==> src/rtl/quad_encoder_gen.sv <==
// -----------------------------------------------------------------------------
// quad_encoder_gen
// Quadrature signal generator. This is the transmit-side partner of the tach
// counter. It accepts step commands (a direction and an edge count) and emits a
// 2-bit Gray-code A/B pair at a programmable edge rate. It also keeps a 16-bit
// position that wraps modulo 2^16.
//
// Optional feature: define QENC_INDEX_EN to add the angle counter (0..CPR-1)
// and a registered once-per-revolution index output. Without the macro the
// angle logic is absent and index is tied to 0.
//
// Ports
//   clk        in   1         system clock, rising edge
//   rst_n      in   1         asynchronous reset, active low
//   period     in   PERIOD_W  clocks between edges; sampled on command accept
//   invphase   in   1         swaps tach[0] and tach[1] at the output
//   cmd_valid  in   1         a command is presented
//   cmd_ready  out  1         generator is idle and can take a command
//   cmd_dir    in   1         1 = up (position increments), 0 = down
//   cmd_steps  in   16        number of quadrature edges to emit
//   abort      in   1         stops the running command with no done pulse
//   tach       out  2         Gray-code quadrature pair
//   counth     out  8         position[15:8]
//   countl     out  8         position[7:0]
//   busy       out  1         a command is running
//   done       out  1         one-cycle pulse when a command completes
//   index      out  1         revolution marker (QENC_INDEX_EN only, else 0)
// -----------------------------------------------------------------------------
module quad_encoder_gen #(
  parameter int CPR      = 400,
  parameter int PERIOD_W = 16
) (
  input  logic                clk,
  input  logic                rst_n,
  input  logic [PERIOD_W-1:0] period,
  input  logic                invphase,
  input  logic                cmd_valid,
  output logic                cmd_ready,
  input  logic                cmd_dir,
  input  logic [15:0]         cmd_steps,
  input  logic                abort,
  output logic [1:0]          tach,
  output logic [7:0]          counth,
  output logic [7:0]          countl,
  output logic                busy,
  output logic                done,
  output logic                index
);

  typedef enum logic [0:0] {
    ST_IDLE = 1'b0,
    ST_RUN  = 1'b1
  } state_t;

  localparam logic [PERIOD_W-1:0] PER_ONE  = PERIOD_W'(1);
  localparam logic [PERIOD_W-1:0] PER_ZERO = {PERIOD_W{1'b0}};

  // Map a 2-bit phase count onto the Gray sequence 00,01,11,10.
  function automatic logic [1:0] bin2gray(input logic [1:0] b);
    return b ^ {1'b0, b[1]};
  endfunction

  state_t              state_r;
  logic                dir_r;
  logic [PERIOD_W-1:0] per_r;
  logic [PERIOD_W-1:0] div_r;
  logic [15:0]         remaining_r;
  logic [1:0]          phase_r;
  logic [1:0]          tach_r;
  logic [15:0]         pos_r;
  logic                done_r;

  logic [PERIOD_W-1:0] per_s;
  logic [1:0]          phase_step_s;
  logic [15:0]         pos_step_s;
  logic                fire_s;

  // Period clamp, edge strobe and the next phase/position for the latched direction.
  always_comb begin
    per_s        = period;
    phase_step_s = phase_r;
    pos_step_s   = pos_r;
    fire_s       = 1'b0;
    if (period == PER_ZERO) begin
      per_s = PER_ONE;
    end else begin
      per_s = period;
    end
    if (dir_r) begin
      phase_step_s = phase_r + 2'd1;
      pos_step_s   = pos_r + 16'd1;
    end else begin
      phase_step_s = phase_r - 2'd1;
      pos_step_s   = pos_r - 16'd1;
    end
    // abort wins over an edge that falls due in the same cycle
    if ((state_r == ST_RUN) && !abort && (div_r == PER_ONE)) begin
      fire_s = 1'b1;
    end else begin
      fire_s = 1'b0;
    end
  end

  // Command FSM with rate divider, phase, position and done pulse.
  always_ff @(posedge clk or negedge rst_n) begin
    if (!rst_n) begin
      state_r     <= ST_IDLE;
      dir_r       <= 1'b0;
      per_r       <= PER_ONE;
      div_r       <= PER_ZERO;
      remaining_r <= 16'd0;
      phase_r     <= 2'd0;
      tach_r      <= 2'b00;
      pos_r       <= 16'd0;
      done_r      <= 1'b0;
    end else begin
      done_r <= 1'b0;
      case (state_r)
        ST_IDLE: begin
          if (cmd_valid) begin
            dir_r       <= cmd_dir;
            remaining_r <= cmd_steps;
            per_r       <= per_s;
            if (cmd_steps == 16'd0) begin
              // empty command completes immediately without touching tach
              done_r <= 1'b1;
            end else begin
              div_r   <= per_s;
              state_r <= ST_RUN;
            end
          end
        end
        ST_RUN: begin
          if (abort) begin
            state_r <= ST_IDLE;
          end else if (fire_s) begin
            phase_r     <= phase_step_s;
            tach_r      <= bin2gray(phase_step_s);
            pos_r       <= pos_step_s;
            remaining_r <= remaining_r - 16'd1;
            div_r       <= per_r;
            if (remaining_r == 16'd1) begin
              done_r  <= 1'b1;
              state_r <= ST_IDLE;
            end
          end else begin
            div_r <= div_r - PER_ONE;
          end
        end
        default: begin
          state_r <= ST_IDLE;
        end
      endcase
    end
  end

`ifdef QENC_INDEX_EN
  localparam int                 ANGLE_W    = (CPR > 1) ? $clog2(CPR) : 1;
  localparam logic [ANGLE_W-1:0] ANGLE_MAX  = ANGLE_W'(CPR - 1);
  localparam logic [ANGLE_W-1:0] ANGLE_ZERO = {ANGLE_W{1'b0}};
  localparam logic [ANGLE_W-1:0] ANGLE_ONE  = ANGLE_W'(1);

  logic [ANGLE_W-1:0] angle_r;
  logic [ANGLE_W-1:0] angle_step_s;
  logic               index_r;

  // Next angle with wrap at both ends of 0..CPR-1.
  always_comb begin
    angle_step_s = angle_r;
    if (dir_r) begin
      if (angle_r == ANGLE_MAX) begin
        angle_step_s = ANGLE_ZERO;
      end else begin
        angle_step_s = angle_r + ANGLE_ONE;
      end
    end else begin
      if (angle_r == ANGLE_ZERO) begin
        angle_step_s = ANGLE_MAX;
      end else begin
        angle_step_s = angle_r - ANGLE_ONE;
      end
    end
  end

  // Angle and index move on the same edge as tach so they stay aligned.
  always_ff @(posedge clk or negedge rst_n) begin
    if (!rst_n) begin
      angle_r <= ANGLE_ZERO;
      index_r <= 1'b1;
    end else if (fire_s) begin
      angle_r <= angle_step_s;
      index_r <= (angle_step_s == ANGLE_ZERO);
    end
  end

  assign index = index_r;
`else
  logic [31:0] cpr_unused_s;
  assign cpr_unused_s = 32'(CPR);
  assign index        = 1'b0;
`endif

  assign cmd_ready = (state_r == ST_IDLE);
  assign busy      = (state_r == ST_RUN);
  assign done      = done_r;
  assign counth    = pos_r[15:8];
  assign countl    = pos_r[7:0];
  // invphase only swaps the pins; internal phase and position are unaffected
  assign tach      = invphase ? {tach_r[0], tach_r[1]} : tach_r;

endmodule
==> config.mk <==
export PLATFORM = asap7
export DESIGN_NAME = quad_encoder_gen
export DESIGN_NICKNAME = d
export VERILOG_FILES = /design/src/rtl/quad_encoder_gen.sv
export SDC_FILE = /design/constraint.sdc
export NUM_CORES = 1
export LEC_CHECK = 0
export CORE_MARGIN = 1
export CORE_UTILIZATION = 38
export CORNER = BC
export CTS_CLUSTER_SIZE = 30
export DETAILED_ROUTE_END_ITERATION = 16
export DONT_BUFFER_PORTS = 1
export PLACE_DENSITY_LB_ADDON = 0.3
export SLEW_MARGIN = 25
export SYNTH_ARGS = -nofsm -noshare
export SYNTH_HDL_FRONTEND = slang
export SYNTH_SLANG_ARGS = --single-unit
==> constraint.sdc <==
# times in ps, capacitances in fF
create_clock -name clk -period 530 [get_ports clk]
set_input_delay 132.5 -clock clk [delete_from_list [all_inputs] [get_ports clk]]
set_output_delay 132.5 -clock clk [all_outputs]
set_load 10 [all_outputs]
Word-level counts from Yosys, hierarchy flattened
Index checks and enable logic that the tools add are counted.
{"block": "totals", "ff_bits": 71, "latch_bits": 0, "mem_bits_rw": 0, "rom_bits": 0, "output_inout_bits": 22, "elab_cells": 59, "n_memories": 0}
{"block": "op_classes", "addsub": 6, "mul": 0, "n_div": 0, "magnitude_cmp": 0, "n_eq_ne": 6, "shifts": 0, "mux": 26, "n_bitwise": 3, "reduce_logical": 9}
{"op": "$mux 16", "n": 9}
{"op": "$pmux 16 s2", "n": 2}
{"op": "$sub 16x1->16 const B", "n": 3}
{"op": "$eq 16x1->1 const B", "n": 2}
{"op": "$logic_not 16->1", "n": 2}
{"op": "$add 16x1->16 const B", "n": 1}
{"op": "$mux 1", "n": 11}
{"op": "$reduce_and 3->1", "n": 3}
{"op": "$ne 2x2->1 const B", "n": 3}
{"op": "$mux 2", "n": 2}
{"op": "$pmux 1 s2", "n": 2}
{"op": "$add 2x1->2 const B", "n": 1}
{"op": "$logic_and 1x1->1", "n": 2}
{"op": "$ne 2x1->1 const B", "n": 1}
{"op": "$not 1->1", "n": 2}
{"op": "$reduce_and 2->1", "n": 1}
{"op": "$sub 2x1->2 const B", "n": 1}
{"op": "$xor 2x1->2", "n": 1}
{"op": "$logic_not 1->1", "n": 1}

Longest topological paths before layout
Gate-level depths: netlist of run 1.
{"block": "depth", "ltp_word": 7, "depth_mapped": 9, "depth_no_buf": 8}

Worst setup path after synthesis of run 1
No wires, ideal clock.
{"block": "synth_path", "kind": "input-to-output", "start": "input port invphase", "end": "output port tach[0]", "arrival_ps": 167.5, "required_time_ps": 397.5, "setup_slack_ps": 230.0, "path_stages": 2, "cell_sequence": "NAND2x1 > OA21x2"}
{"block": "synth_between", "elab_chain_cells": 1}
{"item": "from (decl)", "line_no": "36", "source": "input logic invphase,"}
{"item": "$mux 2", "line_no": "209", "source": "assign tach = invphase ? {tach_r[0], tach_r[1]} : tach_r;"}
{"item": "to (decl)", "line_no": "42", "source": "output logic [1:0] tach,"}
Every way passes these cells.

Final worst setup path of run 1
{"block": "layout_path", "start": "register state_r, in the netlist busy", "end": "output port busy"}
{"item": "from (decl)", "line_no": "63", "source": "state_t state_r;"}
{"item": "from (signal assigned)", "line_no": "107", "source": "state_r <= ST_IDLE;"}
{"item": "from (signal assigned)", "line_no": "129", "source": "state_r <= ST_RUN;"}
{"item": "from (signal assigned)", "line_no": "135", "source": "state_r <= ST_IDLE;"}
{"item": "to (decl)", "line_no": "45", "source": "output logic busy,"}
No word-level cell between the ends.

==> metrics.cfg, run 1 <==
[route]
m2Wirelength_um=590
wl_m3_um=729
drc_errors=0
drt_wl_total_mm=1.53
post_drt_via_cell_ratio=7.61
drtAntennaViolNets=0
dr.first_iter.drc_count=225
wl_per_cell_um=2.27
first_pass_iters=3
route.vias.total=5129
dr_wl_m4_um=150

[global_route]
grt.overflow.total=0
grt_max_degree=71
grt_pass1_vias=4543
grt_pass1_wl_mm=2.36
grt_usage_pct=7.61

[critical_path]
path_cells=INVx1
cp.required_ps=398
slowest_stage=DFFASRHQNx1
crit_path_max_incr_delay_ps=115
critPathTopFamily=flip-flops
crit_type=reg2out
critPathLaunchType=flop
endpoint_kind=primary output
critPathMaxFanout=35
path_buf_inv=1
worstPathArrival_ps=257

[cells_and_area]
stdcell_count=674
postLayoutCellArea_um2=75.3
num-nets-final=608
num-fill-cells=879
insertedDiodeCount=0
syn2layout_area_growth_pct=7.36
drive_gt1_share_pct=20.9

[timing]
whs_ps=40.6
finalCriticalPeriod_ps=389
setup_violations=0
clock.fmax_ghz=2.57
setup_tns_ps=0
worstMarginPinSlew_ps=200
period_share_pct=73.4
finalHoldViolations=0
slew_headroom_pct=37.5
rsz0062_at_grt=false
skew_ps=3.22
slew_viol_final=0
worst_slack_ps=141

[die]
initial_utilization_pct=38.3
die_y_um=15.6
die_area_um2=243
core_um2=183
rows=50
num_io_pins=60
die_w_um=15.6

[clocking]
clk_latency_ps=47
cts_made_buffers=9
cts_resized=0
clock_path_buffers=2
cts.sinks=70
h-tree-depth=3
clk_pin_slew_worst_paths_ps=17
cts_root_buf=BUFx4
postCtsSetupBuffers=0
cts_hold_buf=0
tritoncts=done

[placed_design]
routabilityCongestion=0.580
hpwlAfterDp_mm=1.07
place_inst=658
postPlaceCellArea_um2=73.5
dp_worst_setup_slack_ps=187
io_buffer_count=0

[yosys]
synth_cell_types=44
synth-compound-area-share_pct=24.3
ys_seq_area_share_pct=37.8
synthXorXnorAreaFrac_pct=6.42
synthSimpleGateAreaFrac_pct=22.6
ys_warn_count=1
synth_cells=518
syn_area_um2=70.1
syn_avg_cell_area_um2=0.135
synth_comb_area_leader=compound AO/OA/AOI/OAI gates
yosys_register_bits=70
synthAdderAreaFrac_pct=0.291

[power]
power.leakage_nw=36.3
peakVddDrop_uv=2020
pwr_density_cell_nw_per_um2=8720

[job]
max-cap-violations=0

[min_path]
holdCritPathClass=reg2reg

[outcome]
outcome=finished clean

cell usage in the layout, fill, tap and decap left out, drive strengths merged:
cell type,count
OAI22,5
BUF,16
OA21,29
INV,71
AO21,58
AND2,17
AND4,16
AO221,7
NAND3,4
NOR2,32
OR2,5
OR3,13
AND3,32
TIEHI,70
OR4,8
XNOR2,22
OR5,9
OA22,2
OA31,1
AOI211,2
AO211,1
OAI21,8
AO32,12
FA,1
AND5,10
XOR2,6
AO222,3
DFFASRHQN,70
AOI21,11
NAND2,17
TIELO,1
OA211,7
AOI22,8
path summary, 6_finish.rpt:
path | startpoint | slack, ps | to | cells after the start
max | busy | 141 | busy | 1
min | remaining_r[12] | 41 | remaining_r[12] | 1
max reg2reg | busy | 185 | div_r[2] | 4
min reg2reg | remaining_r[12] | 41 | remaining_r[12] | 1
max in group asynchronous | rst_n | 411 | per_r[0] | 0
min in group asynchronous | rst_n | 67 | pos_r[2] | 0
layout make-up:
| type | instances | area, µm² | share of cell area [%] |
|---|---|---|---|
| tie cells | 71 | 3.11 | 4.12 |
| multi-input cells | 346 | 37.6 | 50.0 |
| well taps | 100 | 2.92 | 3.87 |
| inverters | 67 | 2.93 | 3.89 |
| clock buffers | 12 | 1.50 | 1.99 |
| flip-flops and latches | 70 | 26.5 | 35.2 |
| clock inverters | 4 | 0.335 | 0.445 |
| repair buffers | 4 | 0.350 | 0.465 |
state kept, by name (all words and copies together) (netlist names):
register / count
div_r: 16
per_r: 16
pos_r: 16
remaining_r: 16
phase_r: 2
busy: 1
dir_r: 1
done: 1
tach_r: 1
cell usage after synthesis, drive strengths merged:
cell | n | share of area [%]
AND2 | 17 | 2.1
AND3 | 32 | 4.2
AND4 | 16 | 2.3
AND5 | 10 | 1.9
AO21 | 58 | 7.3
AO211 | 1 | 0.33
AO221 | 7 | 1.5
AO222 | 3 | 0.75
AO32 | 12 | 2.0
AOI21 | 11 | 1.8
AOI211 | 2 | 0.50
AOI22 | 8 | 1.7
BUF | 33 | 4.2
DFFASRHQN | 70 | 38
FA | 1 | 0.29
INV | 67 | 4.2
NAND2 | 17 | 2.1
NAND3 | 4 | 0.91
NOR2 | 32 | 4.1
OA21 | 29 | 4.2
OA211 | 7 | 1.2
OA22 | 2 | 0.42
OA31 | 1 | 0.31
OAI21 | 8 | 1.3
OAI22 | 5 | 1.0
OR2 | 5 | 0.67
OR3 | 13 | 1.6
OR4 | 8 | 1.2
OR5 | 9 | 1.5
TIEHI | 1 | 0.062
TIELO | 1 | 0.062
XNOR2 | 22 | 5.1
XOR2 | 6 | 1.4
metrics by stage:
step,utilization [%],power (mW)
2_1_floorplan,-,0.495
3_3_place_gp,40.1,0.505
3_5_place_dp,40.1,0.508
4_1_cts,41.1,0.658
5_1_grt,41.1,0.679
6_report,41.1,0.657
metal layers:
layer,share of wire (%),global-route usage (%)
M5,3.7,2.66
M7,0,0
M3,48,14.6
M6,0,0
M4,9.8,2.67
M2,39,17.5
report_power, final:
part           internal, mW  total (mW)  switching [mW]  leakage [nW]
Clock                0.0746       0.151          0.0762          1.46
Sequential            0.231       0.292          0.0606          8.29
Combinational         0.110       0.214           0.104          26.5
Total                 0.416       0.657           0.240          36.3
cells by family (layout without fill, tap and decap cells):
group	after synthesis	count (layout)
AND/OR/NAND/NOR	163	163
AO/OA/AOI/OAI	154	154
buffers and inverters	100	87
flip-flops	70	70
XOR/XNOR	28	28
other	2	71
adder cells (fa/ha/maj)	1	1
Note: power is estimated with default switching activity, not from simulation.
==> run 2: changes to the inputs <==
==> constraint.sdc (replaced) <==
# times in ps, capacitances in fF
create_clock -name clk -period 320 [get_ports clk]
set_input_delay 80 -clock clk [delete_from_list [all_inputs] [get_ports clk]]
set_output_delay 80 -clock clk [all_outputs]
set_load 10 [all_outputs]
==> run 2 against run 1 <==
- via count is 0.62% higher
- power grew 64%
- final cell count increased by 0.45%
- sequential power increased by 63%
- utilization up 0.13 points
- critical path depth grew 2
- final area up 0.31%
- worst hold slack got worse by 23 ps
- first-iteration DRC count fell by 21%
- critical path type unchanged
==> metrics.cfg, run 2 (synthesis results as in run 1) <==
[clocking]
cts_resized=0  ; unchanged
h-tree-depth=3  ; unchanged
clk_pin_slew_worst_paths_ps=16  ; about the same
tritoncts=done
cts_made_buffers=9  ; unchanged
cts_root_buf=BUFx4
clock_path_buffers=2  ; unchanged
cts.sinks=70  ; unchanged
postCtsSetupBuffers=0  ; unchanged
cts_hold_buf=0  ; unchanged
clk_latency_ps=48  ; about the same

[critical_path]
cp.required_ps=240  ; -158 ps
critPathLaunchType=flop
path_cells=BUFx3 -> INVx1 -> BUFx3
critPathMaxFanout=30  ; -14%
endpoint_kind=primary output
crit_type=reg2out
crit_path_max_incr_delay_ps=48  ; -67 ps
path_buf_inv=3  ; +2
worst-r2r-cell-count=7  ; +3
critPathTopFamily=buffers and inverters
slowest_stage=DFFASRHQNx1
cp_num_cells=3  ; +2
cp_common_cell=BUFx3
worstPathArrival_ps=200  ; -57 ps

[timing]
setup_violations=0  ; unchanged
skew_ps=3.45  ; +0.228 ps
slew_viol_final=0  ; unchanged
clock.fmax_ghz=3.57
whs_ps=17.5  ; -23.1 ps
period_share_pct=87.5
slew_headroom_pct=65.1  ; +28 points
worstMarginPinSlew_ps=112  ; -88.4 ps
setup_tns_ps=0  ; unchanged
finalHoldViolations=0  ; unchanged
finalCriticalPeriod_ps=280
rsz0062_at_grt=false

[placed_design]
hpwlAfterDp_mm=1.11  ; +3.7%
routabilityCongestion=0.574  ; -0.97%
io_buffer_count=0  ; unchanged
place_inst=662  ; +0.61%
postPlaceCellArea_um2=73.8  ; +0.48%

[power]
power_frac_comb_pct=33.6  ; +1.0 points
power.leakage_nw=36.4  ; +0.41%
switching_share_pct=35.8  ; -0.84 points
p_switching_mw=0.386  ; +61%
p_int_mw=0.694  ; +67%
pwr_density_cell_nw_per_um2=14300  ; +64%
peakVddDrop_uv=2960  ; +47%
share_clk_of_total_power_pct=22.2  ; -0.8 points
seqPwrFrac_pct=44.1  ; -0.4 points

[cells_and_area]
syn2layout_area_growth_pct=7.69
final_cell_mix=DFFASRHQNx1, TIEHIx1, INVx1
num-nets-final=612  ; +0.66%
drive_gt1_share_pct=21.3  ; +0.41 points
insertedDiodeCount=0  ; unchanged
postLayoutCellArea_um2=75.5  ; +0.31%
stdcell_count=677  ; +0.45%

[die]
die_y_um=15.6  ; unchanged
core_um2=183  ; unchanged
die_w_um=15.6  ; unchanged
initial_utilization_pct=38.3  ; unchanged
die_area_um2=243  ; unchanged
num_io_pins=60  ; unchanged
rows=50  ; unchanged

[route]
dr.first_iter.drc_count=177  ; -21%
drtAntennaViolNets=0  ; unchanged
post_drt_via_cell_ratio=7.62  ; +0.18%
first_pass_iters=4  ; +1
route.vias.total=5161  ; +0.62%
drc_errors=0  ; unchanged
wl_per_cell_um=2.32  ; +2.6%
drt_wl_total_mm=1.57  ; +3.1%

[job]
max-cap-violations=0  ; unchanged

[outcome]
outcome=finished clean

[global_route]
grt_max_degree=71  ; unchanged
grt_pass1_vias=4706  ; +3.6%
grt.overflow.total=0  ; unchanged
grt_usage_pct=7.88  ; +0.27 points
grt_pass1_wl_mm=2.46  ; +4.2%

[min_path]
holdCritPathClass=in2async

run 2: layout make-up:
class | instances | area [µm²]
tap | 100 | 2.92
clock buffer | 15 | 1.72
fill | 909 | 107
inverter | 67 | 2.93
timing repair buffer | 8 | 0.700
multi-input combinational | 346 | 37.6
tie | 71 | 3.11
sequential | 70 | 26.5
run 2: power groups by stage:
| stage | sequential [mW] | clock (mW) | combinational (mW) |
|---|---|---|---|
| after CTS | 0.476 | 0.244 | 0.361 |
| after global routing | 0.482 | 0.254 | 0.379 |
| after detailed placement | 0.483 | 0 | 0.360 |
| after global placement | 0.482 | 0 | 0.355 |
| final | 0.476 | 0.240 | 0.363 |
| after floorplan | 0.465 | 0 | 0.356 |
run 2: path summary, 6_finish.rpt:
kind	slack, ps	startpoint	to
hold reg to reg	41	remaining_r[12]	remaining_r[12]
min in group clk	32	period[2]	per_r[2]
setup / recovery	40	busy	busy
hold / removal	17	rst_n	pos_r[3]
setup reg to reg	66	pos_r[1]	pos_r[6]
max in group asynchronous	244	rst_n	per_r[0]
run 2: layer usage:
| layer | wire length, µm | GRT usage (%) | vias to the layer above |
|---|---|---|---|
| M1 | - | - | 1871 |
| M2 | 588 | 17.6 | 2885 |
| M3 | 744 | 15.4 | 349 |
| M4 | 177 | 2.93 | 56 |
| M5 | 63 | 2.70 | 0 |
| M6 | 0 | 0 | 0 |
| M7 | 0 | 0 | - |
run 2: metrics by stage:
stage                     util (%)  worst slack (ps)  power, mW
after floorplan                  -              61.7      0.820
after global placement        40.3              62.1      0.837
after detailed placement      40.3              59.4      0.843
after CTS                     41.3              39.9       1.08
after global routing          41.3              28.4       1.12
final                         41.3              40.1       1.08
==> run 3: changes to the inputs <==
--- a/config.mk
+++ b/config.mk
@@ -5,8 +5,8 @@
 export SDC_FILE = /design/constraint.sdc
 export NUM_CORES = 1
 export LEC_CHECK = 0
-export CORE_MARGIN = 1
-export CORE_UTILIZATION = 38
+export CORE_MARGIN = 1.5
+export CORE_UTILIZATION = 50
 export CORNER = BC
 export CTS_CLUSTER_SIZE = 30
 export DETAILED_ROUTE_END_ITERATION = 16
==> run 3 against run 2 <==
- sequential power is essentially flat
- worst hold slack gained 0.68 ps
- global-route usage grew 0.16 points
==> metrics.cfg, run 3 (synthesis results as in run 1) <==
[critical_path]
cp_common_cell=BUFx3
crit_path_max_incr_delay_ps=55  ; +7 ps
critPathTopFamily=buffers and inverters
critPathMaxFanout=16  ; -47%
slowest_stage=DFFASRHQNx1
path_cells=BUFx3 -> INVx1 -> BUFx3
path_buf_inv=3  ; unchanged
critPathLaunchType=flop
worstPathArrival_ps=194  ; -6 ps
r2r_setup_slack_ps=71  ; +4 ps
crit_type=reg2out
cp.required_ps=240  ; about the same
endpoint_kind=primary output

[cells_and_area]
insertedDiodeCount=0  ; unchanged
final_cell_mix=DFFASRHQNx1, TIEHIx1, INVx1
syn2layout_area_growth_pct=6.17
drive_gt1_share_pct=20.8  ; -0.55 points
num-fill-cells=710  ; -22%
num-nets-final=612  ; unchanged

[die]
die_y_um=14.8  ; -4.8%
die_area_um2=220  ; -9.3%
die_w_um=14.8  ; -4.8%
num_io_pins=60  ; unchanged
core_um2=137  ; -25%
rows=43  ; -14%
initial_utilization_pct=51.1  ; +13 points

[timing]
setup_violations=0  ; unchanged
slew_headroom_pct=67.4  ; +2.3 points
rsz0062_at_grt=false
finalCriticalPeriod_ps=274  ; -6.40 ps
worstMarginPinSlew_ps=104  ; -7.51 ps
skew_ps=2.75  ; -0.699 ps
clock.fmax_ghz=3.66  ; +2.3%
finalHoldViolations=0  ; unchanged
slew_viol_final=0  ; unchanged
setup_tns_ps=0  ; unchanged
period_share_pct=85.5  ; -2.0 points

[global_route]
grt.overflow.total=0  ; unchanged
grt_pass1_vias=4573  ; -2.8%
grt_pass1_wl_mm=2.32  ; -5.5%
grt_max_degree=71  ; unchanged
grt_usage_pct=8.04  ; +0.16 points

[power]
power.leakage_nw=35.8  ; -1.6%
power_mw=1.02  ; -5.9%
pwr_density_cell_nw_per_um2=13600  ; -4.5%
peakVddDrop_uv=3970  ; +34%

[route]
wl_m3_um=715  ; -3.9%
dr.first_iter.drc_count=142  ; -20%
m2Wirelength_um=538  ; -8.5%
routed.top_layer=M5
drt_wl_total_mm=1.48  ; -6.2%
wl_per_cell_um=2.24  ; -3.6%
drtAntennaViolNets=0  ; unchanged
drc_errors=0  ; unchanged
first_pass_iters=4  ; unchanged
post_drt_via_cell_ratio=7.67  ; +0.64%
route.vias.total=5056  ; -2.0%
dr_wl_m4_um=147  ; -17%

[placed_design]
io_buffer_count=0  ; unchanged
hpwlAfterDp_mm=1.08  ; -2.9%
routabilityCongestion=0.573  ; -0.17%

[clocking]
postCtsSetupBuffers=0  ; unchanged
cts.sinks=70  ; unchanged
clk_latency_ps=47  ; about the same
cts_made_buffers=9  ; unchanged
tritoncts=done
clk_pin_slew_worst_paths_ps=15  ; about the same
clock_path_buffers=2  ; unchanged
cts_resized=0  ; unchanged
cts_hold_buf=0  ; unchanged
cts_root_buf=BUFx4
h-tree-depth=3  ; unchanged

[job]
max-cap-violations=0  ; unchanged

[min_path]
holdCritPathClass=in2async

[outcome]
outcome=finished clean

-- run 3: cell count changes in the layout (fill, tap and decap cells not counted) --
cell    before  now
BUFx12       1    0
BUFx2        3    2
BUFx8        2    0
-- run 3: through the flow --
stage          cell area [µm²]  std cells  setup slack (ps)  utilization, %  hold WS [ps]
2_1_floorplan             73.1        587              61.7               -          38.4
3_3_place_gp              73.4        648              51.9            53.5          39.6
3_5_place_dp              73.4        648              48.1            53.5          40.1
4_1_cts                   74.5        659              47.4            54.2          14.7
5_1_grt                   74.5        659              37.3            54.2          12.8
6_report                  74.5        659              46.5            54.2          18.2
-- run 3: area by class of cell --
type / count / area, µm² / share of cell area (%)
multi-input combinational: 346 / 37.6 / 50.5
sequential: 70 / 26.5 / 35.6
tie: 71 / 3.11 / 4.17
inverter: 67 / 2.93 / 3.94
tap: 86 / 2.51 / 3.37
clock buffer: 11 / 1.06 / 1.43
timing repair buffer: 8 / 0.700 / 0.940
-- run 3: worst paths after layout --
check	start	endpoint	cells after the start
max in group asynchronous	rst_n	per_r[0]	0
min in group clk	cmd_steps[13]	remaining_r[13]	2
max	busy	busy	3
min	rst_n	pos_r[6]	0
max reg2reg	busy	remaining_r[8]	6
min reg2reg	remaining_r[12]	remaining_r[12]	1
-- run 3: layer usage --
metal,vias to the layer above,global-route usage (%)
M3,307,15.5
M4,55,2.84
M7,-,0
M1,1868,-
M6,0,0
M5,0,3.53
M2,2826,17.5
-- run 3: power breakdown --
part,switching (mW),internal (mW),total [mW]
logic,0.179,0.182,0.361
clock network,0.102,0.0751,0.177
registers,0.0939,0.384,0.478
total,0.375,0.642,1.02
